===== config.mk =====
export PLATFORM = ihp-sg13g2
export DESIGN_NAME = rv_alu_arb
export DESIGN_NICKNAME = d
export VERILOG_FILES = /design/src/rtl/rv_alu_arb.sv
export SDC_FILE = /design/constraint.sdc
export NUM_CORES = 1
export LEC_CHECK = 0
export BUFFER_PORTS_ARGS = -buffer_cell sg13g2_buf_2
export CORE_MARGIN = 24
export CORE_UTILIZATION = 43
export DETAILED_ROUTE_END_ITERATION = 10
export PLACE_DENSITY = 0.85
export SYNTH_ARGS = -nofsm -noshare
export SYNTH_HDL_FRONTEND = slang
export SYNTH_SLANG_ARGS = --single-unit

===== constraint.sdc =====
create_clock -name clk_i -period 1.4 [get_ports clk_i]
set_input_delay 0.28 -clock clk_i [delete_from_list [all_inputs] [get_ports clk_i]]
set_output_delay 0.28 -clock clk_i [all_outputs]
set_load 0.1 [all_outputs]

===== src/rtl/rv_alu_arb.sv =====
// Two-requester arbiter in front of one shared combinational ALU with a one-entry response slot per requester.
// Latency 1 cycle from grant to response; a full, undrained slot blocks its own requester only.
module rv_alu_arb #(
    parameter int XLEN  = 64,
    parameter bit RR_EN = 1'b1
) (
    input  logic            clk_i,
    input  logic            rst_n_i,
    input  logic            req0_valid_i,
    output logic            req0_ready_o,
    input  logic [XLEN-1:0] req0_op1_i,
    input  logic [XLEN-1:0] req0_op2_i,
    input  logic [3:0]      req0_sel_i,
    input  logic            req0_32b_i,
    input  logic            req1_valid_i,
    output logic            req1_ready_o,
    input  logic [XLEN-1:0] req1_op1_i,
    input  logic [XLEN-1:0] req1_op2_i,
    input  logic [3:0]      req1_sel_i,
    input  logic            req1_32b_i,
    output logic            rsp0_valid_o,
    input  logic            rsp0_ready_i,
    output logic [XLEN-1:0] rsp0_result_o,
    output logic            rsp1_valid_o,
    input  logic            rsp1_ready_i,
    output logic [XLEN-1:0] rsp1_result_o,
    output logic [XLEN-1:0] alu_op1_o,
    output logic [XLEN-1:0] alu_op2_o,
    output logic [3:0]      alu_sel_o,
    output logic            alu_32b_o,
    input  logic [XLEN-1:0] alu_result_i,
    output logic [1:0]      gnt_o
);

    logic            r_rsp0_vld;
    logic            r_rsp1_vld;
    logic [XLEN-1:0] r_rsp0_res;
    logic [XLEN-1:0] r_rsp1_res;
    logic            r_ptr;

    logic w_elig0;
    logic w_elig1;
    logic w_pick1;
    logic w_gnt0;
    logic w_gnt1;

    // A slot draining this cycle can be refilled in the same cycle.
    always_comb begin
        w_elig0 = req0_valid_i & (~r_rsp0_vld | rsp0_ready_i);
        w_elig1 = req1_valid_i & (~r_rsp1_vld | rsp1_ready_i);
        w_pick1 = RR_EN & r_ptr;
        w_gnt0  = w_elig0 & ~(w_elig1 & w_pick1);
        w_gnt1  = w_elig1 & ~(w_elig0 & ~w_pick1);
    end

    always_comb begin
        alu_op1_o = '0;
        alu_op2_o = '0;
        alu_sel_o = 4'b0000;
        alu_32b_o = 1'b0;
        if (w_gnt0) begin
            alu_op1_o = req0_op1_i;
            alu_op2_o = req0_op2_i;
            alu_sel_o = req0_sel_i;
            alu_32b_o = req0_32b_i;
        end else if (w_gnt1) begin
            alu_op1_o = req1_op1_i;
            alu_op2_o = req1_op2_i;
            alu_sel_o = req1_sel_i;
            alu_32b_o = req1_32b_i;
        end
    end

    assign gnt_o         = {w_gnt1, w_gnt0};
    assign req0_ready_o  = w_gnt0;
    assign req1_ready_o  = w_gnt1;
    assign rsp0_valid_o  = r_rsp0_vld;
    assign rsp1_valid_o  = r_rsp1_vld;
    assign rsp0_result_o = r_rsp0_res;
    assign rsp1_result_o = r_rsp1_res;

    always_ff @(posedge clk_i or negedge rst_n_i) begin
        if (!rst_n_i) begin
            r_rsp0_vld <= 1'b0;
            r_rsp1_vld <= 1'b0;
            r_rsp0_res <= '0;
            r_rsp1_res <= '0;
            r_ptr      <= 1'b0;
        end else begin
            if (w_gnt0) begin
                r_rsp0_vld <= 1'b1;
                r_rsp0_res <= alu_result_i;
            end else if (rsp0_ready_i) begin
                r_rsp0_vld <= 1'b0;
            end
            if (w_gnt1) begin
                r_rsp1_vld <= 1'b1;
                r_rsp1_res <= alu_result_i;
            end else if (rsp1_ready_i) begin
                r_rsp1_vld <= 1'b0;
            end
            // Pointer points at whoever lost, so it is preferred next time.
            if (RR_EN && (w_gnt0 || w_gnt1)) begin
                r_ptr <= w_gnt0;
            end
        end
    end

endmodule


# [After elaboration in Yosys (flattened, before gate mapping)]
# Index checks and enable logic that the tools add are counted.
# Widths: inputs -> output; s select.
[classes] add_sub_neg=0 multipliers=0 n_div=0 order_cmp=0 n_eq_ne=0 shift=0 n_mux=12 bitwise_logic=13 n_reduce_logical=3
[ops] op="$mux 64" count=4
[ops] op="$mux 4" count=2
[ops] op="$and 1x1->1" count=6
[ops] op="$mux 1" count=6
[ops] op="$not 1->1" count=5
[ops] op="$reduce_bool 2->1" count=2
[ops] op="$or 1x1->1" count=2
[ops] op="$logic_or 1x1->1" count=1
[word_totals] reg_bits=131 latch_bits=0 mem_bits_rw=0 rom_bits=0 input_bits=336 output_inout_bits=267 memories=0

# [Longest topological paths before layout]
# Gate-level depths: netlist of the first run.
[depth] word_depth=8 depth_mapped=8 depth_no_buf=4

# [Worst setup path before layout of the first run]
# No wires, ideal clock.
[synth_timing] path_type="reg-to-output" from="register r_rsp0_vld (netlist: rsp0_valid_o)" to="output port alu_op1_o[0]" t_arrival_ns=1.801 t_required_ns=1.120 path_slack_ns=-0.681 path_stages_with_launch=7 path_buffers=3 cell_sequence="dfrbpq_1 -> a21o_1 -> o21ai_1 -> buf_8 -> buf_8 -> buf_8 -> o21ai_1"
[synth_via] elab_chain_cells=8 word_cells_on_any_way=9 cone_classes="mux: 2; bitwise: 7"
[synth_rtl] item="from (decl)" line_no="35" text="logic r_rsp0_vld;"
[synth_rtl] item="from (signal assigned)" line_no="84" text="r_rsp0_vld <= 1'b0;"
[synth_rtl] item="from (signal assigned)" line_no="91" text="r_rsp0_vld <= 1'b1;"
[synth_rtl] item="from (signal assigned)" line_no="94" text="r_rsp0_vld <= 1'b0;"
[synth_rtl] item="$not 1->1 (*)" line_no="49" text="w_elig0 = req0_valid_i & (~r_rsp0_vld | rsp0_ready_i);"
[synth_rtl] item="$or 1x1->1 (*)" line_no="49"
[synth_rtl] item="$and 1x1->1 (*)" line_no="49"
[synth_rtl] item="$and 1x1->1" line_no="53" text="w_gnt1 = w_elig1 & ~(w_elig0 & ~w_pick1);"
[synth_rtl] item="$not 1->1" line_no="53"
[synth_rtl] item="$and 1x1->1" line_no="53"
[synth_rtl] item="$mux 64" line_no="66" text="end else if (w_gnt1) begin"
[synth_rtl] item="$mux 64 (*)" line_no="61" text="if (w_gnt0) begin"
[synth_rtl] item="to (decl)" line_no="27" text="output logic [XLEN-1:0] alu_op1_o,"
# Every way passes the cells marked *; elsewhere a longest branch is shown, timed or not.

# [Worst setup path after layout of the first run]
[layout_timing] from="register r_ptr" to="output port alu_op1_o[10]"
[layout_via] elab_chain_cells=6 word_cells_on_any_way=9 cone_classes="mux: 2; bitwise: 7"
[layout_rtl] item="from (decl)" line_no="39" text="logic r_ptr;"
[layout_rtl] item="from (signal assigned)" line_no="104" text="r_ptr <= w_gnt0;"
[layout_rtl] item="$not 1->1" line_no="53"
[layout_rtl] item="$and 1x1->1" line_no="53"
[layout_rtl] item="$not 1->1" line_no="53"
[layout_rtl] item="$and 1x1->1" line_no="53"
[layout_rtl] item="$mux 64" line_no="66"
[layout_rtl] item="$mux 64 (*)" line_no="61"
# Marked as above.

==> results.txt, run 1 <==
----------------------------------------------------
[Floorplanning]
  Io pins ... 603
  Floorplan die width ... 221 um
  Tapcell Cnt ... 0
  Core outline area ... 29300 um^2
  Die ar. ... 48700 um^2
  Placement row count ... 45
  Initial cell density of the core ... 43.7%
  Vertical die dimension ... 221 um

[Synthesis]
  Synthesized-area fraction occupied by xor and xnor cells ... 0%
  Proportion of synthesized area in mux cells ... 18.1%
  Post-synthesis register bit count ... 131
  Largest family of logic cells by synthesized area ... multiplexers
  Synthesized-area fraction occupied by ao, oa, aoi and oai cells ... 9.88%
  Number of standard cells after synthesis ... 717
  Count of synthesis-stage warnings from yosys ... 1
  Simple-gate share of the synthesized area ... 7.87%
  Synth unique cells ... 16
  Part of the Yosys area used for sequential elements ... 50.1%
  Net count of the mapped netlist ... 1053
  Cell types occupying the most area after synthesis ... dfrbpq_1 (50%), mux2_1 (18%), o21ai_1 (9.5%)
  Leading area contributor after synthesis ... dfrbpq_1
  Post-synthesis average cell area ... 17.9 um^2
  Summed instance area of the synthesized netlist ... 12800 um^2
  Post-synth top area share ... 50.1%

[Cells and area]
  Number of nets in the finished design ... 1828
  Commonest cells after routing, fill and taps aside ... buf_2 (502), buf_16 (198), inv_1 (139), o21ai_1 (134)
  Fraction of layout instances using a drive strength above 1 ... 57.2%
  Antenna diode count ... 0
  Synthesis-to-finish area growth ... 115%
  Fill cell total of the finished layout ... 420
  Final core utilization ... 93.8%
  Most frequent standard cell in the layout excluding fill and tap cells ... buf_2

[CTS]
  CTS H-tree depth ... 5
  Buffers from clock root to sink, at most ... 3
  Clock insertion delay at the later pin of the skew report ... 0.37 ns
  TritonCTS buffer count ... 49
  Number of sinks on the clock net ... 131
  Clock transition at path regs ... 0.03 ns
  CTS tree ... built
  Clock Tree Root ... buf_8
  Cts hold-fix bufs ... 0

[Worst setup path]
  Crit. path cell count ... 8
  Setup crit end kind ... primary output
  Required time of the critical path ... 1.12 ns
  Worst-path cell with the longest stage delay ... buf_4
  Worst Path Buf+Inv ... 4
  Data arrival time at the worst-slack endpoint ... 1.70 ns
  Startpoint kind of the worst setup timing path ... flip-flop
  Start of the worst register-to-register path ... r_ptr
  Worst reg-to-reg path cell count ... 9
  CP delay by family, top ... buffers and inverters
  Setup Crit Path Kind ... flip-flop to primary output
  Critical path's largest stage delay ... 0.22 ns
  Largest driver fanout on the critical path ... 6
  List of cells traversed by the critical path ... and2_1 -> a221oi_1 -> buf_4 -> buf_8 -> buf_2 -> nand2_1 -> o21ai_1 -> buf_16
  Critical path startpoint ... r_ptr

[Detailed routing]
  Amount of wire on Metal4 after detailed routing ... 12200 um
  Total number of vias ... 10753
  Sum of Metal3 wire segment lengths after detailed routing ... 33400 um
  Routed WL per cell ... 57.4 um
  Post-DR vias/cell ... 7.20
  Total routed wirelength ... 85700 um
  Wl on Metal2 ... 39100 um
  Initial DRC count ... 1419
  Number of optimization iterations in the first detailed-route pass ... 7
  Number of antenna-violating nets in the routed design ... 0
  DRC Markers ... 0

[Timing]
  F_max ... 506 MHz
  Final worst-path cycle share ... 141%
  Final period demand of the worst path ... 1.98 ns
  Worst-case headroom to the max-slew limit ... 87.3%
  Number of pins exceeding their max-slew limit in the final report ... 0
  Transition time at the pin with the least slew margin ... 0.319 ns
  Setup repair after global routing missed its margin ... yes
  Layout Skew ... 0.0108 ns
  Pins over their fanout limit ... 1
  Total of endpoints with negative setup slack in the final report ... 152
  WHS ... 0.107 ns
  Final WS setup ... -0.576 ns
  Final total negative setup slack ... -66.60 ns
  Final hold viol count ... 0

[Placement]
  Total half-perimeter wirelength after legalization and detailed placement ... 58300 um
  RePlAce Congestion ... 0.789
  Port Buffers ... 602

[Min path]
  Path category of the worst min-delay check ... input pin to flip-flop
  Depth of the worst hold-timing path ... 2
  Hold wc startpoint ... alu_result_i[42]

[Power and ir drop]
  Internal power ... 14.1 mW
  Peak VDD IR ... 7.96 mV
  Reg power frac ... 28.4%
  Ratio of total power to cell area ... 868 nW/um^2
  Overall power of the completed layout ... 23.9 mW
  Clk pwr share ... 21.0%
  Combinational share of power ... 50.5%
  Reported net switching power ... 9.83 mW
  Leak Pwr ... 625 nW
  Proportion of total power due to net switching ... 41.1%

[Global routing]
  Pin count of the biggest net entering global routing ... 17
  Global router's overall resource usage ... 20.9%
  Antenna violations before repair ... 0
  First-pass GRT wire length ... 104000 um
  Congestion Overflow GR ... 0
  Vias in the first global route ... 9743

[Job]
  Max-Cap Viols ... 0

[Run status]
  Status ... finished with violations
  Failing checks ... max-fanout violations, negative setup slack

----------------------------------------------------
==> final cells by class <==
type	instances	area (um^2)	share of cell area, %
Sequential cell	131	6420	23.3
Clock buffer	49	1500	5.47
Inverter	137	758	2.76
Timing Repair Buffer	770	13900	50.6
Multi-Input combinational cell	403	4880	17.8
Clock inverter	3	16.3	0.0594
==> worst reg2reg max path, delay by kind of cell (launching register included) <==
kind | cells | stage delay [ns]
flip-flops | 1 | 0.18
multiplexers | 1 | 0.20
buffers and inverters | 6 | 0.68
AO/OA/AOI/OAI | 1 | 0.20
AND/OR/NAND/NOR | 1 | 0.09
==> routing by layer <==
| layer | global-route usage, % | part of all wire (%) |
|---|---|---|
| Metal5 | 0.180 | 1.1 |
| Metal2 | 52.6 | 46 |
| Metal4 | 4.31 | 14 |
| Metal3 | 29.4 | 39 |
==> power by group through the flow <==
stage / Sequential [mW] / Clock [mW] / Combinational, mW
after detailed placement: 6.67 / 0 / 10.8
after global placement: 6.60 / 0 / 10.6
after CTS: 6.69 / 4.86 / 11.4
after global routing: 6.81 / 5.15 / 12.2
final: 6.79 / 5.02 / 12.1
after floorplan: 9.86 / 0 / 3.39
==> cells in the mapped netlist, drive strengths merged <==
library cell  count
nand2b            1
inv             137
a21o              2
a22oi             1
buf              46
mux2            128
nand2           134
and2              2
dfrbpq          131
o21ai           134
a221oi            1
==> stage by stage <==
stage | worst slack (ns) | instance area, um^2 | cells
6_report | -0.576 | 27500 | 1493
3_5_place_dp | -0.485 | 23700 | 1418
4_1_cts | -0.470 | 26500 | 1482
5_1_grt | -0.684 | 27500 | 1493
3_3_place_gp | -0.297 | 23700 | 1416
2_1_floorplan | -0.498 | 12900 | 717
==> cells by family (layout without fill, tap and decap cells) <==
family,after synthesis,in the layout
AO/OA/AOI/OAI,138,138
buffers and inverters,183,959
flip-flops,131,131
multiplexers,128,128
AND/OR/NAND/NOR,137,137
==> state kept, by name (all words and copies together) (netlist names) <==
signal         cells
rsp0_result_o     64
rsp1_valid_o       1
rsp1_result_o     64
rsp0_valid_o       1
r_ptr              1
==> path summary, 6_finish.rpt <==
| kind | to | slack [ns] |
|---|---|---|
| max in group asynchronous | rsp0_result_o[61] | 0.64 |
| min in group asynchronous | rsp0_result_o[56] | 0.34 |
| max reg2reg | rsp0_result_o[55] | -0.08 |
| min reg2reg | rsp0_result_o[45] | 0.32 |
| min | rsp0_result_o[42] | 0.11 |
| max | alu_op1_o[10] | -0.58 |
==> repair_timing <==
item	CTS	global route
pin swaps	36	46
setup buffers	12	11
gates resized for setup	143	108
endpoints found under the setup margin	191	244
Note: power is estimated with default switching activity, not from simulation.
==> run 2: changes to the inputs <==
- TNS_END_PERCENT: not set -> 5
==> run 2 against run 1 <==
Against the previous run: critical path depth did not move; design area fell by 3.3%; the run still ends with max-fanout violations, negative setup slack unresolved; largest power group unchanged; worst hold slack better by 0.0089 ns; clock power down 3%; cell count fell by 1.1%; utilization shrank 3.1 points; wire length decreased by 8.3%.
==> results.txt, run 2 (synthesis gave the netlist of run 1 again) <==
----------------------------------------------------
[Placement]
  RePlAce Congestion ... 0.790 (about the same)
  Count of placed standard cells including taps ... 1402 (-1.1%)
  Port Buffers ... 602 (unchanged)
  Total half-perimeter wirelength after legalization and detailed placement ... 56900 um (-2.3%)

[Timing]
  Pins over their fanout limit ... 1 (unchanged)
  Number of pins exceeding their max-slew limit in the final report ... 0 (unchanged)
  Final WS setup ... -0.520 ns (+0.0557 ns)
  F_max ... 521 MHz (+2.9%)
  Final period demand of the worst path ... 1.92 ns (-0.0557 ns)
  Final worst-path cycle share ... 137% (-4.0 points)
  Worst-case headroom to the max-slew limit ... 85.8% (-1.5 points)
  Setup repair after global routing missed its margin ... yes
  Final hold viol count ... 0 (unchanged)
  Transition time at the pin with the least slew margin ... 0.355 ns (+0.0366 ns)
  Total of endpoints with negative setup slack in the final report ... 175 (+15%)
  Layout Skew ... 0.0103 ns (-0.000515 ns)

[Job]
  Max-Cap Viols ... 0 (unchanged)

[Floorplanning]
  Io pins ... 603 (unchanged)
  Tapcell Cnt ... 0 (unchanged)
  Die ar. ... 48700 um^2 (unchanged)
  Initial cell density of the core ... 43.7% (unchanged)
  Core outline area ... 29300 um^2 (unchanged)
  Floorplan die width ... 221 um (unchanged)
  Placement row count ... 45 (unchanged)
  Vertical die dimension ... 221 um (unchanged)

[CTS]
  CTS H-tree depth ... 5 (unchanged)
  Buffers from clock root to sink, at most ... 3 (unchanged)
  Clock insertion delay at the later pin of the skew report ... 0.37 ns (about the same)
  Clock Tree Root ... buf_8
  Cts hold-fix bufs ... 0 (unchanged)
  CTS tree ... built
  TritonCTS buffer count ... 49 (unchanged)
  Number of sinks on the clock net ... 131 (unchanged)
  Clock transition at path regs ... 0.03 ns (about the same)

[Cells and area]
  Fill cell total of the finished layout ... 575 (+37%)
  Commonest cells after routing, fill and taps aside ... buf_2 (499), buf_16 (173), inv_1 (139), o21ai_1 (134), dfrbpq_1 (129)
  Total area of multi-input combinational cells ... 4840 um^2 (-0.82%)
  Synthesis-to-finish area growth ... 108%
  Fraction of layout instances using a drive strength above 1 ... 55.9% (-1.3 points)
  Area taken by flip-flops and latches ... 6420 um^2 (about the same)
  Number of nets in the finished design ... 1812 (-0.88%)
  Final Instance Count excl. Fillers ... 1477 (-1.1%)
  Antenna diode count ... 0 (unchanged)
  Most frequent standard cell in the layout excluding fill and tap cells ... buf_2
  Final core utilization ... 90.7% (-3.1 points)

[Detailed routing]
  Total routed wirelength ... 78600 um (-8.3%)
  Initial DRC count ... 1074 (-24%)
  Number of optimization iterations in the first detailed-route pass ... 4 (-3)
  DRC Markers ... 0 (unchanged)
  Post-DR vias/cell ... 6.75 (-6.2%)
  Total number of vias ... 9973 (-7.3%)
  Number of antenna-violating nets in the routed design ... 0 (unchanged)
  Routed WL per cell ... 53.2 um (-7.3%)

[Global routing]
  Vias in the first global route ... 9258 (-5.0%)
  Antenna violations before repair ... 0 (unchanged)
  Pin count of the biggest net entering global routing ... 17 (unchanged)
  First-pass GRT wire length ... 97700 um (-5.7%)
  Global router's overall resource usage ... 19.6% (-1.3 points)
  Congestion Overflow GR ... 0 (unchanged)

[Min path]
  Path category of the worst min-delay check ... input pin to flip-flop
  Depth of the worst hold-timing path ... 2 (unchanged)

[Power and ir drop]
  Reported net switching power ... 9.43 mW (-4.0%)
  Peak VDD IR ... 26.7 mV (+230%)
  Leak Pwr ... 642 nW (+2.6%)
  Combinational share of power ... 50.0% (-0.5 points)
  Reg power frac ... 29.0% (+0.6 points)
  Proportion of total power due to net switching ... 40.6% (-0.52 points)
  Clk pwr share ... 20.9% (about the same)
  Ratio of total power to cell area ... 873 nW/um^2 (+0.53%)
  Internal power ... 13.8 mW (-1.9%)

[Worst setup path]
  Setup crit end kind ... primary output
  Worst-path cell with the longest stage delay ... o21ai_1
  List of cells traversed by the critical path ... a21o_1 -> o21ai_1 -> buf_8 -> buf_8 -> buf_16 -> buf_16 -> o21ai_1 -> buf_16
  Worst reg-to-reg path cell count ... 7 (-2)
  Data arrival time at the worst-slack endpoint ... 1.64 ns (-0.06 ns)
  Required time of the critical path ... 1.12 ns (about the same)
  Worst path most repeated cell ... buf_16
  Startpoint kind of the worst setup timing path ... flip-flop
  Largest driver fanout on the critical path ... 8 (+2)
  Critical path's largest stage delay ... 0.26 ns (+0.04 ns)
  Setup Crit Path Kind ... flip-flop to primary output

[Run status]
  Failing checks ... max-fanout violations, negative setup slack
  Status ... finished with violations

----------------------------------------------------
## run 2: cell count changes in the layout (fill, tap and decap cells not counted), sizes merged
cell,change
buf,-16
## run 2: power groups by stage
stage	Sequential [mW]	Clock (mW)	Combinational, mW
2_1_floorplan	9.86	0	3.38
3_3_place_gp	6.59	0	10.6
3_5_place_dp	6.68	0	10.8
4_1_cts	6.70	4.82	11.2
5_1_grt	6.79	5.02	11.8
6_report	6.74	4.86	11.6
## run 2: layout make-up
cell class | count | area share (%)
Clock inverter | 3 | 0.0614
Timing Repair Buffer | 754 | 49.1
Clock buffer | 49 | 5.65
Sequential cell | 131 | 24.1
Inverter | 137 | 2.85
Multi-Input combinational cell | 403 | 18.2
## run 2: through the flow
stage	cell area (um^2)	power (mW)	hold slack, ns	TNS (ns)	setup WS [ns]
2_1_floorplan	12900	13.2	0.284	-65.45	-0.498
6_report	26600	23.2	0.116	-61.43	-0.520
3_3_place_gp	23700	17.2	0.304	-36.74	-0.241
4_1_cts	26100	22.7	0.0973	-56.00	-0.450
3_5_place_dp	23800	17.5	0.303	-57.11	-0.568
5_1_grt	26600	23.6	0.0804	-76.99	-0.610
## run 2: routing by layer
layer,track usage [%],up-vias,wire length (um)
Metal1,-,3930,-
Metal3,28.0,963,31700
Metal5,0.360,-,642
Metal2,48.6,5022,37300
Metal4,3.98,58,8920
## run 2: critical path, delay by kind of cell (launching register included)
family / cells / cell delay, ns
flip-flops: 1 / 0.20
buffers and inverters: 5 / 0.54
AO/OA/AOI/OAI: 3 / 0.53
## run 2: worst paths after layout
check                                          to  slack, ns              start
worst max-delay path                 alu_op1_o[3]      -0.52       rsp0_valid_o
worst min register to register  rsp1_result_o[43]       0.32  rsp1_result_o[43]
worst min-delay path             rsp0_result_o[1]       0.12    alu_result_i[1]
max in group asynchronous        rsp0_result_o[4]       0.62            rst_n_i
min in group asynchronous        rsp0_result_o[5]       0.18            rst_n_i
worst max register to register  rsp1_result_o[21]      -0.16       rsp0_valid_o
## run 2: what timing repair did
item,in CTS,in global routing
pin swaps,26,36
setup buffers,12,12
gates resized for setup,104,52
endpoints found under the setup margin,189,205
gates cloned,0,0
==> run 3: changes to the inputs <==
- CORE_MARGIN: 24 -> 20
- MAX_ROUTING_LAYER: not set -> Metal4
==> run 3 against run 2 <==
Against the previous run: the flow still finishes with violations (max-fanout violations, negative setup slack); utilization rose by 1.3 points; critical path depth grew 1; design area is 0.80% lower; highest routed layer is now Metal4; total power increased by 0.76%; combinational power about the same; critical path type unchanged; global-route usage rose by 9.9 points.
==> results.txt, run 3 (synthesis gave the netlist of run 1 again) <==
----------------------------------------------------
[Worst setup path]
  Startpoint kind of the worst setup timing path ... flip-flop
  Worst reg-to-reg path cell count ... 8 (+1)
  Data arrival time at the worst-slack endpoint ... 1.76 ns (+0.12 ns)
  Required time of the critical path ... 1.12 ns (about the same)
  CP delay by family, top ... buffers and inverters
  Endpoint of the worst-slack reg-to-reg timing path ... rsp0_result_o[19]
  Worst path most repeated cell ... buf_16
  List of cells traversed by the critical path ... nand2b_2 -> buf_8 -> a221oi_1 -> buf_4 -> buf_16 -> buf_16 -> nand2_1 -> o21ai_1 -> buf_16
  Setup crit end kind ... primary output
  Worst Path Buf+Inv ... 5 (unchanged)
  Largest driver fanout on the critical path ... 7 (-1)
  Setup Crit Path Kind ... flip-flop to primary output
  Worst-path cell with the longest stage delay ... buf_4
  Start of the worst register-to-register path ... rsp1_valid_o
  Reg2Reg Setup Slack ... -0.22 ns (-0.06 ns)
  Critical path's largest stage delay ... 0.20 ns (-0.06 ns)

[Power and ir drop]
  Overall power of the completed layout ... 23.4 mW (+0.76%)
  Leak Pwr ... 609 nW (-5.1%)
  Peak VDD IR ... 9.14 mV (-66%)
  Ratio of total power to cell area ... 887 nW/um^2 (+1.6%)

[Detailed routing]
  Routed WL per cell ... 54.4 um (+2.2%)
  Total number of vias ... 10472 (+5.0%)
  Total routed wirelength ... 80900 um (+2.9%)
  Number of optimization iterations in the first detailed-route pass ... 5 (+1)
  Initial DRC count ... 1548 (+44%)
  Wl on Metal2 ... 36700 um (-1.6%)
  DRC Markers ... 0 (unchanged)
  Sum of Metal3 wire segment lengths after detailed routing ... 32200 um (+1.6%)
  Number of antenna-violating nets in the routed design ... 0 (unchanged)
  Post-DR vias/cell ... 7.04 (+4.2%)
  Amount of wire on Metal4 after detailed routing ... 12000 um (+34%)

[Timing]
  Setup repair after global routing missed its margin ... yes
  F_max ... 490 MHz (-6.0%)
  Worst-case headroom to the max-slew limit ... 85.5% (-0.33 points)
  Transition time at the pin with the least slew margin ... 0.363 ns (+0.00818 ns)
  Total of endpoints with negative setup slack in the final report ... 186 (+6.3%)
  Number of pins exceeding their max-slew limit in the final report ... 0 (unchanged)
  Final worst-path cycle share ... 146% (+8.7 points)
  WHS ... 0.118 ns (+0.00232 ns)
  Final period demand of the worst path ... 2.04 ns (+0.122 ns)
  Pins over their fanout limit ... 1 (unchanged)
  Final hold viol count ... 0 (unchanged)
  Final WS setup ... -0.642 ns (-0.122 ns)
  Layout Skew ... 0.0132 ns (+0.00286 ns)

[Cells and area]
  Number of nets in the finished design ... 1822 (+0.55%)
  Fraction of layout instances using a drive strength above 1 ... 55.2% (-0.68 points)
  Most frequent standard cell in the layout excluding fill and tap cells ... buf_2
  Antenna diode count ... 0 (unchanged)
  Synthesis-to-finish area growth ... 106%
  Commonest cells after routing, fill and taps aside ... buf_2 (506), buf_16 (169), inv_1 (139), o21ai_1 (134), dfrbpq_1 (129)

[Floorplanning]
  Core outline area ... 28700 um^2 (-2.2%)
  Io pins ... 603 (unchanged)
  Die ar. ... 45200 um^2 (-7.1%)
  Initial cell density of the core ... 44.7% (+0.99 points)
  Tapcell Cnt ... 0 (unchanged)
  Vertical die dimension ... 213 um (-3.6%)
  Placement row count ... 44 (-2.2%)
  Floorplan die width ... 213 um (-3.6%)

[Min path]
  Path category of the worst min-delay check ... input pin to flip-flop
  Depth of the worst hold-timing path ... 2 (unchanged)
  Hold wc startpoint ... alu_result_i[33]
  End point of the worst hold path ... rsp1_result_o[33]

[Job]
  Max-Cap Viols ... 0 (unchanged)

[Global routing]
  Global router's overall resource usage ... 29.5% (+9.9 points)
  Antenna violations before repair ... 0 (unchanged)
  Pin count of the biggest net entering global routing ... 17 (unchanged)
  Congestion Overflow GR ... 0 (unchanged)
  Vias in the first global route ... 9463 (+2.2%)
  First-pass GRT wire length ... 100000 um (+2.4%)

[CTS]
  Number of sinks on the clock net ... 131 (unchanged)
  Clock Tree Root ... buf_8
  CTS tree ... built
  Buffers from clock root to sink, at most ... 3 (unchanged)
  Clock transition at path regs ... 0.03 ns (about the same)
  CTS H-tree depth ... 5 (unchanged)
  Clock insertion delay at the later pin of the skew report ... 0.37 ns (about the same)
  TritonCTS buffer count ... 49 (unchanged)

[Run status]
  Status ... finished with violations
  Failing checks ... max-fanout violations, negative setup slack

[Placement]
  Port Buffers ... 602 (unchanged)
  RePlAce Congestion ... 0.960 (+22%)
  Total half-perimeter wirelength after legalization and detailed placement ... 55000 um (-3.4%)

----------------------------------------------------
-- run 3: cell types whose count changed in the layout (fill, tap and decap cells not counted), sizes merged --
cell	delta
buf	+11
-- run 3: metrics by stage --
stage | util [%] | setup WS, ns | cells | instance area (um^2) | setup TNS (ns)
floorplan | - | -0.498 | 717 | 12900 | -65.45
CTS | 90.0 | -0.462 | 1493 | 25800 | -59.18
global route | 92.1 | -0.699 | 1488 | 26400 | -85.85
finish | 92.1 | -0.642 | 1488 | 26400 | -72.56
detailed placement | 82.6 | -0.565 | 1413 | 23700 | -70.97
global placement | 82.5 | -0.347 | 1412 | 23700 | -58.80
-- run 3: where the power goes --
part	internal [mW]	total [mW]	switching, mW
registers	6.27	6.80	0.529
clock network	3.40	5.02	1.62
logic	4.04	11.6	7.54
-- run 3: final cells by class --
type,instances,area (um^2)
multi-input combinational,403,4840
clock inverter,3,16.3
clock buffer,50,1510
timing repair buffer,764,12800
sequential,131,6420
inverter,137,751
fill,518,2280
-- run 3: layer usage --
layer | vias to the layer above | track usage [%] | part of all wire (%)
Metal5 | - | - | 0
Metal4 | 0 | 3.76 | 15
Metal3 | 1228 | 30.1 | 40
Metal2 | 5309 | 54.3 | 45
Metal1 | 3935 | - | -
-- run 3: timing repair --
| item | CTS | global route |
|---|---|---|
| setup endpoints to repair | 225 | 219 |
| resized for setup | 65 | 95 |
| pin swaps | 8 | 27 |
| setup buffers | 27 | 5 |
| hold buffers | 0 | 0 |
-- run 3: worst max path at each step --
stage | from | to | slack (ns) | depth (start not counted)
floorplan | rsp0_valid_o | alu_op1_o[55] | -0.50 | 6
global placement | rsp1_ready_i | alu_op1_o[45] | -0.35 | 9
detailed placement | rsp0_ready_i | alu_op1_o[35] | -0.57 | 10
CTS | rsp1_valid_o | alu_op1_o[51] | -0.46 | 8
global route | rsp1_valid_o | alu_op2_o[42] | -0.70 | 10
finish | rsp1_valid_o | alu_op2_o[58] | -0.64 | 9
-- run 3: worst reg2reg max path, stage by stage (launching register included) --
cell	delay [ns]
dfrbpq_2	0.19
nand2b_2	0.07
buf_8	0.09
a221oi_1	0.16
buf_1	0.19
buf_2	0.18
buf_2	0.20
buf_2	0.20
mux2_1	0.22
